**config.mk**
```make
export PLATFORM = asap7
export DESIGN_NAME = bt_tx_arbiter
export DESIGN_NICKNAME = d
export VERILOG_FILES = /design/src/rtl/bt_tx_arbiter.sv
export SDC_FILE = /design/constraint.sdc
export NUM_CORES = 1
export LEC_CHECK = 0
export BUFFER_PORTS_ARGS = -buffer_cell BUFx2_ASAP7_75t_R
export CORE_ASPECT_RATIO = 1.25
export CORE_MARGIN = 1.5
export CORE_UTILIZATION = 56
export CORNER = BC
export DETAILED_ROUTE_END_ITERATION = 16
export PLACE_DENSITY = 0.86
export SKIP_LAST_GASP = 1
export SLEW_MARGIN = 25
export SYNTH_ARGS = -nofsm -noshare
export SYNTH_HDL_FRONTEND = slang
export SYNTH_SLANG_ARGS = --single-unit
export TNS_END_PERCENT = 1
```
**constraint.sdc**
```tcl
# times in ps, capacitances in fF
create_clock -name clk -period 230 [get_ports clk]
set_clock_uncertainty 15 [all_clocks]
set_input_delay 34.5 -clock clk [delete_from_list [all_inputs] [get_ports clk]]
set_output_delay 34.5 -clock clk [all_outputs]
set_load 1 [all_outputs]
```
**src/rtl/bt_tx_arbiter.sv**
```systemverilog
`default_nettype none
// ============================================================================
// Module   : bt_tx_arbiter
// Purpose  : Shares one UART transmitter between two byte-stream requesters.
//            Arbitration is round-robin per packet. The winner keeps the grant
//            until its "last" byte has fully shifted out, or until a
//            mid-packet stall exceeds TIMEOUT cycles (packet aborted). A fixed
//            idle gap of GAP_CYCLES separates consecutive packets.
// Ports    :
//   clk, rst                  clock / asynchronous active-high reset
//   req0_valid/data/last      requester 0 byte stream (valid/ready handshake)
//   req0_ready                requester 0 byte accepted when valid && ready
//   req1_valid/data/last      requester 1 byte stream
//   req1_ready                requester 1 byte accepted when valid && ready
//   tx_start                  one-cycle load pulse to the UART core
//   tx_data                   byte for the UART, held from start until done
//   tx_busy                   UART core is shifting
//   grant                     one-hot owner, 2'b00 when nobody owns the line
//   abort                     one-cycle pulse when a stalled packet is dropped
// Revision : 1.0 - initial release
// ============================================================================
module bt_tx_arbiter #(
  parameter int DATA_W     = 8,
  parameter int GAP_CYCLES = 16,
  parameter int TIMEOUT    = 1024
) (
  input  logic              clk,
  input  logic              rst,
  input  logic              req0_valid,
  input  logic [DATA_W-1:0] req0_data,
  input  logic              req0_last,
  output logic              req0_ready,
  input  logic              req1_valid,
  input  logic [DATA_W-1:0] req1_data,
  input  logic              req1_last,
  output logic              req1_ready,
  output logic              tx_start,
  output logic [DATA_W-1:0] tx_data,
  input  logic              tx_busy,
  output logic [1:0]        grant,
  output logic              abort
);

  // Counter widths: each counter only needs to reach its terminal value.
  localparam int                 STALL_W    = (TIMEOUT > 2) ? $clog2(TIMEOUT) : 1;
  localparam int                 GAP_W      = (GAP_CYCLES > 1) ? $clog2(GAP_CYCLES) : 1;
  localparam logic [STALL_W-1:0] STALL_LAST = STALL_W'(TIMEOUT - 1);
  localparam logic [GAP_W-1:0]   GAP_LAST   = GAP_W'(GAP_CYCLES - 1);

  typedef enum logic [2:0] {
    ST_IDLE      = 3'd0,
    ST_LOAD      = 3'd1,
    ST_WAIT_BUSY = 3'd2,
    ST_WAIT_DONE = 3'd3,
    ST_GAP       = 3'd4
  } state_t;

  // Registered state
  state_t             state;
  logic               ptr;        // requester preferred on a tie
  logic               last_r;     // byte in flight closes the packet
  logic [STALL_W-1:0] stall_cnt;
  logic [GAP_W-1:0]   gap_cnt;

  // Next-state values
  state_t             state_nxt;
  logic               ptr_nxt;
  logic               last_nxt;
  logic [STALL_W-1:0] stall_nxt;
  logic [GAP_W-1:0]   gap_nxt;
  logic [1:0]         grant_nxt;
  logic               start_nxt;
  logic               abort_nxt;
  logic [DATA_W-1:0]  data_nxt;
  logic               pick1;

  // Granted requester's stream, selected by the current owner
  logic               sel_valid;
  logic [DATA_W-1:0]  sel_data;
  logic               sel_last;

  // Readies depend only on registered state so a requester can never see a
  // combinational loop through its own valid.
  assign req0_ready = (state == ST_LOAD) && grant[0];
  assign req1_ready = (state == ST_LOAD) && grant[1];

  assign sel_valid  = grant[1] ? req1_valid : req0_valid;
  assign sel_data   = grant[1] ? req1_data  : req0_data;
  assign sel_last   = grant[1] ? req1_last  : req0_last;

  always_ff @(posedge clk or posedge rst) begin
    if (rst) begin
      state     <= ST_IDLE;
      ptr       <= 1'b0;
      last_r    <= 1'b0;
      stall_cnt <= '0;
      gap_cnt   <= '0;
      grant     <= 2'b00;
      tx_start  <= 1'b0;
      tx_data   <= '0;
      abort     <= 1'b0;
    end else begin
      state     <= state_nxt;
      ptr       <= ptr_nxt;
      last_r    <= last_nxt;
      stall_cnt <= stall_nxt;
      gap_cnt   <= gap_nxt;
      grant     <= grant_nxt;
      tx_start  <= start_nxt;
      tx_data   <= data_nxt;
      abort     <= abort_nxt;
    end
  end

  always_comb begin
    state_nxt = state;
    ptr_nxt   = ptr;
    last_nxt  = last_r;
    stall_nxt = stall_cnt;
    gap_nxt   = gap_cnt;
    grant_nxt = grant;
    start_nxt = 1'b0;
    abort_nxt = 1'b0;
    data_nxt  = tx_data;
    pick1     = 1'b0;

    case (state)
      ST_IDLE: begin
        // Never start a packet while the UART is still finishing something.
        if (!tx_busy && (req0_valid || req1_valid)) begin
          if (req0_valid && req1_valid) begin
            pick1 = ptr;
          end else begin
            pick1 = req1_valid;
          end
          grant_nxt = pick1 ? 2'b10 : 2'b01;
          ptr_nxt   = ~pick1;
          stall_nxt = '0;
          state_nxt = ST_LOAD;
        end
      end

      ST_LOAD: begin
        // Ready is high for the owner here, so owner valid means handshake.
        if (sel_valid) begin
          data_nxt  = sel_data;
          last_nxt  = sel_last;
          start_nxt = 1'b1;
          stall_nxt = '0;
          state_nxt = ST_WAIT_BUSY;
        end else if (stall_cnt == STALL_LAST) begin
          abort_nxt = 1'b1;
          grant_nxt = 2'b00;
          stall_nxt = '0;
          gap_nxt   = '0;
          state_nxt = ST_GAP;
        end else begin
          stall_nxt = stall_cnt + 1'b1;
        end
      end

      ST_WAIT_BUSY: begin
        if (tx_busy) begin
          state_nxt = ST_WAIT_DONE;
        end
      end

      ST_WAIT_DONE: begin
        if (!tx_busy) begin
          if (last_r) begin
            grant_nxt = 2'b00;
            gap_nxt   = '0;
            state_nxt = ST_GAP;
          end else begin
            state_nxt = ST_LOAD;
          end
        end
      end

      ST_GAP: begin
        grant_nxt = 2'b00;
        if (gap_cnt == GAP_LAST) begin
          gap_nxt   = '0;
          state_nxt = ST_IDLE;
        end else begin
          gap_nxt = gap_cnt + 1'b1;
        end
      end

      default: begin
        grant_nxt = 2'b00;
        state_nxt = ST_IDLE;
      end
    endcase
  end

endmodule
`default_nettype wire
```
# Word level (Yosys, flattened, before mapping)
# Index checks and enable logic that the tools add are counted.
[word_totals]
ff_bits = 31
[op_classes]
addsub = 2
eq_ne = 14
mux = 36
n_bitwise = 2
n_reduce_logical = 15
[op_table]
columns = ["cell", "n"]
rows = [
  ["$mux 10", 3],
  ["$mux 3", 7],
  ["$mux 4", 5],
  ["$pmux 10 s2", 1],
  ["$pmux 3 s5", 1],
  ["$mux 2", 6],
  ["$ne 2x2->1 const B", 6],
  ["$pmux 4 s3", 1],
  ["$add 10x1->10 const B", 1],
  ["$eq 10x10->1 const B", 1],
  ["$mux 1", 10],
  ["$reduce_and 5->1", 2],
  ["$mux 8", 1],
  ["$pmux 2 s4", 1],
  ["$eq 3x2->1 const B", 2],
  ["$reduce_and 2->1", 3],
  ["$reduce_and 6->1", 1],
  ["$add 4x1->4 const B", 1],
  ["$eq 4x4->1 const B", 1],
  ["$logic_and 1x1->1", 4],
  ["$eq 3x1->1 const B", 1],
  ["$eq 3x3->1 const B", 1],
  ["$logic_not 3->1", 1],
  ["$ne 3x2->1 const B", 1],
  ["6 further kinds", 7],
]

# Depth between registers and ports, before layout
# Gate-level depths: netlist (run 1).
[depth]
ltp_word = 7
ltp_mapped = 9
ltp_nobuf = 6

# Worst setup path before layout (run 1)
# OpenSTA, ideal clock, no wires.
[synth_timing]
kind = "reg-to-reg"
from = "register stall_cnt[0]"
to = "register stall_cnt[8]"
setup_ps = 14.6
t_arrival_ps = 191.0
setup_slack_ps = 9.4
path_stages_with_launch = 6
n_path_buf = 0
period_less_slack_ps = 220.6
cell_sequence = "DFFASRHQNx1 > OR5x1 > OR3x1 > OR4x1 > XOR2x2 > OA21x2"
[synth_between]
elab_chain_len = 4
[synth_lines]
columns = ["item", "line", "rtl"]
rows = [
  ["start: declaration", "62", "logic [STALL_W-1:0] stall_cnt;"],
  ["start signal: assignment", "106", "stall_cnt <= stall_nxt;"],
  ["$add 10x1->10 or $eq 10x10->1 (tied branches)", "158, 151", ""],
  ["$mux 10 (*)", "151", "end else if (stall_cnt == STALL_LAST) begin"],
  ["$mux 10 (*)", "145", "if (sel_valid) begin"],
  ["$pmux 10 s2 (*)", "127", "case (state)"],
]
# Every way passes the cells marked *; elsewhere a longest branch is shown, timed or not.
# A chain may end at the register's enable or synchronous reset.

# Worst setup path after layout (run 1)
[layout_timing]
from = "register stall_cnt[4]"
to = "register stall_cnt[8]"
# Same word-level chain as after synthesis.

==> results of run 1 <==
-- logic make-up after synthesis --
family,after synthesis,synth area share (%)
AOI/OAI and AO/OA,57,23.5
xor gates and xnor gates,1,0.596
buffers and inverters,48,10.5
DFF,31,43.7
other,1,0.163
and+or+nand+nor,63,21.6
-- worst paths after layout --
check / startpoint / to / slack [ps] / depth (start not counted)
max: stall_cnt[4] / stall_cnt[8] / 7 / 5
min: rst / stall_cnt[1] / 2 / 3
max reg2reg: stall_cnt[4] / stall_cnt[8] / 7 / 5
min reg2reg: tx_data[6] / tx_data[6] / 25 / 1
max in group asynchronous: rst / gap_cnt[0] / 180 / 3
min in group clk: req1_data[0] / tx_data[0] / 5 / 4
-- registers in the layout, indices dropped and copies added (netlist names) --
name / count
state: 3
abort: 1
grant: 2
tx_start: 1
stall_cnt: 10
last_r: 1
ptr: 1
gap_cnt: 4
tx_data: 8
-- power by group --
group / internal (uW) / leakage [uW] / switching [uW]
combinational: 259 / 0.0126 / 293
sequential: 259 / 0.00343 / 51.3
clock: 64.1 / 0.000576 / 77.9
total: 583 / 0.0166 / 422
-- metal layers --
layer  share of wire (%)  vias to the layer above  global-route usage, %
M2                    32                     1073                   11.5
M5                   3.5                        0                   2.09
M7                     0                        -                      0
M6                     0                        0                      0
M4                    14                       17                   4.25
M3                    51                      119                   13.3
M1                     -                      788                      -
-- cell usage in the layout (no fill, tap or decap) --
master	synthesis	final
INVx2	1	1
DFFASRHQNx1	31	31
AND2x2	5	5
INVx4	1	3
AO22x1	1	1
BUFx6f	4	1
INVx1	36	36
OA21x2	6	6
AND3x1	6	5
BUFx2	3	41
AND4x1	7	7
OR5x1	1	1
OR4x1	5	5
AND3x4	0	1
AND3x2	1	1
NAND2x2	1	1
NOR2x1	5	5
AO221x1	1	1
AO21x2	3	3
TIEHIx1	1	31
OA211x2	9	9
AO32x1	1	1
OR3x1	8	8
AOI21x1	14	14
OR3x2	2	2
XOR2x2	1	1
BUFx12	0	1
OA22x2	1	1
OAI21x1	8	8
AO21x1	11	11
AO22x2	1	1
OAI22x1	1	1
BUFx3	2	10
OR2x2	5	5
NAND2x1	17	17
-- repair_timing --
item / in CTS / in global routing
setup buffers: 1 / 0
setup endpoints to repair: 2 / 2
gates resized for setup: 0 / 2
endpoints found under the hold margin: 0 / 0
-- cells in the mapped netlist (2+ instances only) --
cell / instances / area, um2
BUFx2: 3 / 0.219
AND2x2: 5 / 0.437
BUFx3: 2 / 0.175
AO21x2: 3 / 0.306
OA211x2: 9 / 1.05
OR3x2: 2 / 0.204
NOR2x1: 5 / 0.437
OR2x2: 5 / 0.437
OR3x1: 8 / 0.700
DFFASRHQNx1: 31 / 11.8
AO21x1: 11 / 0.962
AND3x1: 6 / 0.525
OAI21x1: 8 / 0.933
NAND2x1: 17 / 1.49
INVx1: 36 / 1.57
OR4x1: 5 / 0.510
AOI21x1: 14 / 1.63
AND4x1: 7 / 0.714
BUFx6f: 4 / 0.583
OA21x2: 6 / 0.612
-- tightest hold or removal path: cells and delay by family --
family / cells / cell delay, ps
buf+inv: 3 / 47
-- cell type report --
| cell class | instances | share of cell area [%] |
|---|---|---|
| clock buffers | 6 | 1.80 |
| well taps | 56 | 4.90 |
| clock inverters | 2 | 0.525 |
| inverters | 38 | 5.17 |
| repair buffers | 47 | 10.9 |
| flip-flops and latches | 31 | 35.3 |
| tie cells | 31 | 4.07 |
| multi-input cells | 121 | 37.3 |
-- metrics by stage --
stage / cells / instance area (um2)
2_1_floorplan: 231 / 28.2
3_3_place_gp: 323 / 32.3
3_5_place_dp: 323 / 32.3
4_1_cts: 332 / 33.1
5_1_grt: 332 / 33.3
6_report: 332 / 33.3
==> impl_metrics.yaml, run 1 <==
sta:
  setup_slack_ps: 7.32
  rsz0062_at_grt: "false"
  setup_tns_ps: 0
  max_freq_ghz: 4.49
  setup_viol: 0
  hold_viol_final: 0
  slew_headroom_pct: 78.8
  worstMarginPinSlew_ps: 68.0
  period_share_pct: 96.8
  maxSlewViolCount: 0
  fin_hold_ws_ps: 1.84
  fin_crit_ps: 223
synthesis:
  syn_area_per_cell_um2: 0.134
  synthArstFlopShare_pct: 100
  synthFlopType: "DFFASRHQNx1"
  yosys_warnings: 1
  syn_inst: 201
  syn_area_um2: 26.9
  ys_ff_latch: 31
  synthDistinctLibCells: 34
  ys_seq_area_share_pct: 43.7
layout:
  nNetsFinal: 298
  drive_gt1_share_pct: 33.7
  areaGrowthSynthToFinish_pct: 23.7
  regArea_um2: 11.8
  utilization_pct: 71.6
  multiInputGateArea_um2: 12.4
  antenna_cells: 0
  nFillCells: 239
route:
  drtIter0Drc: 49
  m3WireLength_um: 248
  wl_per_cell_um: 1.48
  drt_pass1_iterations: 2
  vias_per_cell: 6.02
  drc: 0
  wirelength_um: 491
  postRouteAntennaNets: 0
  m4_wirelength_um: 70
  num_vias: 1997
  wl_m2_um: 155
clocking:
  root_buffer: "BUFx2"
  clkTransAtPathRegs_ps: 25
  cts_buffers: 5
  htree_num_levels: 2
  cts_num_sinks: 31
  cts_hold_buf: 0
  clk_path_buf_depth: 2
  cts_tree: "done"
  clkLatencyLatePin_ps: 38
power:
  totalPowerFinal_uw: 1000
  p_per_area_nw_per_um2: 30200
  p_leak_uw: 0.0166
  ir_worst_vdd_v: 0.00612
placement:
  pre_cts_slack_ps: 12.9
  io_buffers: 36
  place_congestion: 0.528
  hpwl_um: 390
worst_setup_path:
  critPathKind: "flip-flop to flip-flop"
  path_max_fanout: 4
  cp_top_family: "simple AND/OR/NAND/NOR gates"
  cpPeakStageDelay_ps: 48
  cp.arrival_ps: 233
  setup.worst_path.start_class: "flip-flop"
  cp_slowest_cell: "DFFASRHQNx1"
  worstSetupEndpointType: "flip-flop"
  crit_path_cell_trace: "OR5x1 > OR3x1 > OR4x1 > XOR2x2 > OA21x2"
  required_ps: 241
  critical_path_buf_inv_count: 0
die:
  dieArea_um2: 98.9
  fp.dieH_um: 10.8
  num_rows: 28
  die_w_um: 9.20
  initial_core_util_pct: 57.8
  num_io_pins: 37
  fp.coreArea_um2: 46.5
global_routing:
  grt_start_max_net_pins: 32
  grt_first_pass_wirelength_um: 817
  grt_pass1_vias: 1900
  overflow: 0
  grt_use_total_pct: 6.37
job:
  maxCapViolations: 0
min_path:
  hp-class: "primary input to asynchronous set/reset pin"
run_status:
  status: "complete, no violations"
Note: power is estimated with default switching activity, not from simulation.
==> run 2: changes to the inputs <==
--- a/config.mk
+++ b/config.mk
@@ -8,10 +8,10 @@
 export BUFFER_PORTS_ARGS = -buffer_cell BUFx2_ASAP7_75t_R
 export CORE_ASPECT_RATIO = 1.25
 export CORE_MARGIN = 1.5
-export CORE_UTILIZATION = 56
+export CORE_UTILIZATION = 61
 export CORNER = BC
 export DETAILED_ROUTE_END_ITERATION = 16
-export PLACE_DENSITY = 0.86
+export PLACE_DENSITY = 0.92
 export SKIP_LAST_GASP = 1
 export SLEW_MARGIN = 25
 export SYNTH_ARGS = -nofsm -noshare
==> constraint.sdc (replaced) <==
# times in ps, capacitances in fF
create_clock -name clk -period 270 [get_ports clk]
set_clock_uncertainty 15 [all_clocks]
set_input_delay 40.5 -clock clk [delete_from_list [all_inputs] [get_ports clk]]
set_output_delay 40.5 -clock clk [all_outputs]
set_load 2 [all_outputs]
==> impl_metrics.yaml, run 2 (synthesis results as in run 1) <==
run_status:
  status: "complete, no violations"
clocking:
  clk_path_buf_depth: 2
  clkTransAtPathRegs_ps: 22
  cts_num_sinks: 31
  htree_num_levels: 2
  clkLatencyLatePin_ps: 37
  postCtsSetupBuffers: 0
  root_buffer: "BUFx2"
  cts_hold_buf: 0
  cts_resized: 0
  cts_tree: "done"
  cts_buffers: 5
worst_setup_path:
  required_ps: 215
  setup.worst_path.start_class: "flip-flop"
  cp.arrival_ps: 187
  critPathKind: "flip-flop to output pin"
  path_max_fanout: 9
  worstSetupEndpointType: "output pin"
sta:
  period_share_pct: 90.0
  rsz0062_at_grt: "false"
  maxSlewViolCount: 0
  hold_viol_final: 0
  max_freq_ghz: 4.12
  setup_tns_ps: 0
  worstMarginPinSlew_ps: 68.3
  setup_viol: 0
  fin_hold_ws_ps: 9.35
  setup_slack_ps: 27.1
  slew_headroom_pct: 78.6
  fin_crit_ps: 243
route:
  m4_wirelength_um: 63
  num_vias: 1990
  vias_per_cell: 6.14
  drc: 0
  wl_per_cell_um: 1.48
  m3WireLength_um: 246
  drt_pass1_iterations: 2
  drtIter0Drc: 98
  wl_m2_um: 157
  postRouteAntennaNets: 0
  wirelength_um: 481
layout:
  areaGrowthSynthToFinish_pct: 20.8
  nNetsFinal: 292
  final_cells: 324
  utilization_pct: 75.8
  drive_gt1_share_pct: 31.9
  mostFrequentLayoutCells: "BUFx2, INVx1, DFFASRHQNx1, TIEHIx1, NAND2x1"
  nFillCells: 203
  antenna_cells: 0
  final_common_cell: "BUFx2"
  top_register: "stall_cnt"
  largest_register_ffs: 10
  largestRegisters: "stall_cnt x10, tx_data x8, gap_cnt x4"
global_routing:
  grt_start_max_net_pins: 32
  overflow: 0
  grt_use_total_pct: 6.68
  grt_first_pass_wirelength_um: 824
  grt_pass1_vias: 1947
power:
  ir_worst_vdd_v: 0.0102
  p_per_area_nw_per_um2: 25600
  p_leak_uw: 0.0157
placement:
  io_buffers: 36
  pre_cts_slack_ps: 42.5
  place_congestion: 0.544
  dp_cells: 316
  hpwl_um: 385
die:
  die_w_um: 8.94
  initial_core_util_pct: 62.7
  num_io_pins: 37
  fp.dieH_um: 10.4
  fp.coreArea_um2: 42.9
  num_rows: 27
  dieArea_um2: 93.2
job:
  maxCapViolations: 0
min_path:
  hp-class: "primary input to asynchronous set/reset pin"
## run 2: cell types whose count changed in the layout (fill, tap and decap cells not counted), sizes merged
cell  delta
BUF      -4
INV      -2
## run 2: routing by layer
| layer | GRT usage, % | vias to the layer above | part of all wire, % |
|---|---|---|---|
| M1 | - | 776 | - |
| M2 | 12.5 | 1065 | 33 |
| M3 | 14.0 | 129 | 51 |
| M4 | 4.07 | 20 | 13 |
| M5 | 1.99 | 0 | 2.7 |
| M6 | 0 | 0 | 0 |
| M7 | 0 | - | 0 |
## run 2: final timing paths
kind / from / slack (ps) / end / depth (start not counted)
min: rst / 9 / tx_data[7] / 3
max in group asynchronous: rst / 211 / state[1] / 3
max: state[0] / 27 / req0_ready / 4
min reg2reg: tx_data[7] / 25 / tx_data[7] / 1
min in group clk: req0_data[0] / 12 / tx_data[0] / 4
max reg2reg: stall_cnt[0] / 37 / stall_cnt[8] / 5
## run 2: final cells by class
type	count	area [um2]	share of cell area, %
well taps	54	1.57	4.84
inverters	38	1.72	5.29
clock buffers	8	0.744	2.29
tie cells	31	1.36	4.17
flip-flops and latches	31	11.8	36.1
multi-input cells	121	12.3	37.8
repair buffers	41	3.06	9.42
## run 2: critical path, stage by stage (launching register included)
cell and delay [ps]:
DFFASRHQNx1 53, INVx4 11, AND3x1 43, AND2x2 24, BUFx2 15
## run 2: report_power, final
group	switching, uW	internal, uW
combinational	247	200
sequential	49.2	221
clock	57.5	59.1
## run 2: stage by stage
step	area, um2	power (uW)
2_1_floorplan	28.2	673
3_3_place_gp	31.8	714
3_5_place_dp	31.8	719
4_1_cts	32.5	834
5_1_grt	32.5	865
6_report	32.5	834
==> run 3: changes to the inputs <==
--- a/config.mk
+++ b/config.mk
@@ -5,14 +5,14 @@
 export SDC_FILE = /design/constraint.sdc
 export NUM_CORES = 1
 export LEC_CHECK = 0
+export ABC_AREA = 1
 export BUFFER_PORTS_ARGS = -buffer_cell BUFx2_ASAP7_75t_R
 export CORE_ASPECT_RATIO = 1.25
 export CORE_MARGIN = 1.5
 export CORE_UTILIZATION = 61
 export CORNER = BC
 export DETAILED_ROUTE_END_ITERATION = 16
-export PLACE_DENSITY = 0.92
-export SKIP_LAST_GASP = 1
+export PLACE_DENSITY = 0.91
 export SLEW_MARGIN = 25
 export SYNTH_ARGS = -nofsm -noshare
 export SYNTH_HDL_FRONTEND = slang
==> impl_metrics.yaml, run 3 <==
clocking:
  clk_path_buf_depth: 2
  postCtsSetupBuffers: 0
  clkTransAtPathRegs_ps: 22
  cts_tree: "done"
  root_buffer: "BUFx2"
  cts_resized: 0
  clkLatencyLatePin_ps: 37
  cts_buffers: 5
  cts_hold_buf: 0
  htree_num_levels: 2
  cts_num_sinks: 31
power:
  totalPowerFinal_uw: 878
  power.share.switching_pct: 45.0
  p_int_uw: 483
  ir_worst_vdd_v: 0.00450
  combPwrFrac_pct: 55.3
  p_leak_uw: 0.0170
  p_clk_share_pct: 14.7
  p_per_area_nw_per_um2: 25100
  switching_power_uw: 395
  seq_power_share_pct: 30.0
synthesis:
  synth.most_common_cell: "INVx1"
  syn_inst: 218
  yosys_warnings: 1
  synthArstFlopShare_pct: 100
  syn_area_um2: 28.9
  synthDistinctLibCells: 26
  synth.area.top_cells: "DFFASRHQNx1, AND2x2, NAND2x1"
  ys_ff_latch: 31
  syn_area_per_cell_um2: 0.133
  synthTopCellsByCount: "INVx1, DFFASRHQNx1, AND2x2, NAND2x1, AO21x1"
  ys_seq_area_share_pct: 40.6
  synthFlopType: "DFFASRHQNx1"
  synth_top_area_share_pct: 40.6
  synth.largest_area_cell: "DFFASRHQNx1"
sta:
  slew_headroom_pct: 68.5
  max_freq_ghz: 4.00
  hold_viol_final: 0
  rsz0062_at_grt: "false"
  setup_tns_ps: 0
  fin_crit_ps: 250
  worstMarginPinSlew_ps: 101
  setup_viol: 0
  period_share_pct: 92.5
  maxSlewViolCount: 0
global_routing:
  overflow: 0
  grt_pass1_vias: 1921
  grt_first_pass_wirelength_um: 837
  grt_start_max_net_pins: 17
  grt_use_total_pct: 6.51
layout:
  antenna_cells: 0
  top_register: "stall_cnt"
  mostFrequentLayoutCells: "BUFx2, INVx1, DFFASRHQNx1, TIEHIx1"
  nNetsFinal: 311
  largestRegisters: "stall_cnt x10, tx_data x8, gap_cnt x4"
  drive_gt1_share_pct: 31.8
  areaGrowthSynthToFinish_pct: 21.0
  final_common_cell: "BUFx2"
  largest_register_ffs: 10
  utilization_pct: 75.9
die:
  num_io_pins: 37
  initial_core_util_pct: 62.7
  dieArea_um2: 97.9
  num_rows: 28
  die_w_um: 9.16
  fp.coreArea_um2: 46.1
  fp.dieH_um: 10.7
placement:
  place_congestion: 0.522
  hpwl_um: 413
  io_buffers: 36
route:
  postRouteAntennaNets: 0
  drt_pass1_iterations: 4
  drtIter0Drc: 15
  wl_per_cell_um: 1.42
  drc: 0
  num_vias: 1929
  vias_per_cell: 5.59
  wirelength_um: 489
worst_setup_path:
  crit_path_cell_trace: "INVx1 > AND2x2 > BUFx2"
  cpPeakStageDelay_ps: 69
  path_max_fanout: 12
  setup.worst_path.start_class: "flip-flop"
  cp.arrival_ps: 194
  required_ps: 215
  cp-startpoint: "grant[1]"
  critical_path_buf_inv_count: 2
  worstSetupEndpointType: "output pin"
  r2r_slack_ps: 38
  cp_slowest_cell: "DFFASRHQNx1"
  critPathKind: "flip-flop to output pin"
  r2r_start: "state[0]"
  cp_top_family: "flip-flops"
run_status:
  status: "complete, no violations"
min_path:
  hp-class: "primary input to asynchronous set/reset pin"
job:
  maxCapViolations: 0
## run 3: cell types whose count changed in the layout (fill, tap and decap cells not counted), moves of 9 or more
cell     previous run  this run
NOR2x1              5        15
AO21x1             11        22
AND2x2              5        26
AOI21x1            14         5
NAND2x1            17        26
OA211x2             9         0
## run 3: metrics by stage
stage / hold slack, ps / setup WS, ps / cells / instance area (um2)
2_1_floorplan: 21.9 / 52.1 / 248 / 30.2
5_1_grt: 7.06 / 12.8 / 345 / 35.0
6_report: 6.95 / 20.3 / 345 / 35.0
4_1_cts: 7.93 / 20.1 / 345 / 35.0
3_5_place_dp: 23.1 / 41.9 / 337 / 34.1
3_3_place_gp: 22.9 / 46.3 / 337 / 34.1
## run 3: power by group through the flow
stage | Combinational [uW] | Clock (uW) | Sequential [uW]
2_1_floorplan | 439 | 0 | 244
3_3_place_gp | 479 | 0 | 267
3_5_place_dp | 485 | 0 | 269
4_1_cts | 488 | 130 | 264
5_1_grt | 510 | 135 | 267
6_report | 486 | 129 | 264
## run 3: cells by family after synthesis
kind of cell	synth area share [%]
AND/OR/NAND/NOR	29.0
AO/OA/AOI/OAI	19.1
buffers and inverters	8.32
flip-flops	40.6
XOR/XNOR	2.77
other	0.151
## run 3: final cells by class
cell class / instances / area, um2
repair buffers: 39 / 2.89
fillers: 230 / 11.1
tie cells: 31 / 1.36
multi-input cells: 142 / 14.7
well taps: 56 / 1.63
flip-flops and latches: 31 / 11.8
clock buffers: 7 / 0.773
inverters: 38 / 1.81
clock inverters: 1 / 0.0729
## run 3: routing by layer
metal  up-vias  share of wire [%]  global-route usage, %  routed length, um
M7           -                  0                      0                  0
M6           0                  0                      0                  0
M5           0                2.2                   1.66                 11
M4          17                 13                   4.03                 62
M3         100                 53                   14.2                261
M2        1024                 31                   11.7                153
M1         788                  -                      -                  -
## run 3: final timing paths
check	endpoint	depth (start not counted)
max in group asynchronous	state[0]	3
worst max-delay path	req1_ready	3
worst max register to register	gap_cnt[0]	7
worst min register to register	ptr	1
min in group clk	tx_data[2]	3
worst min-delay path	tx_start	2
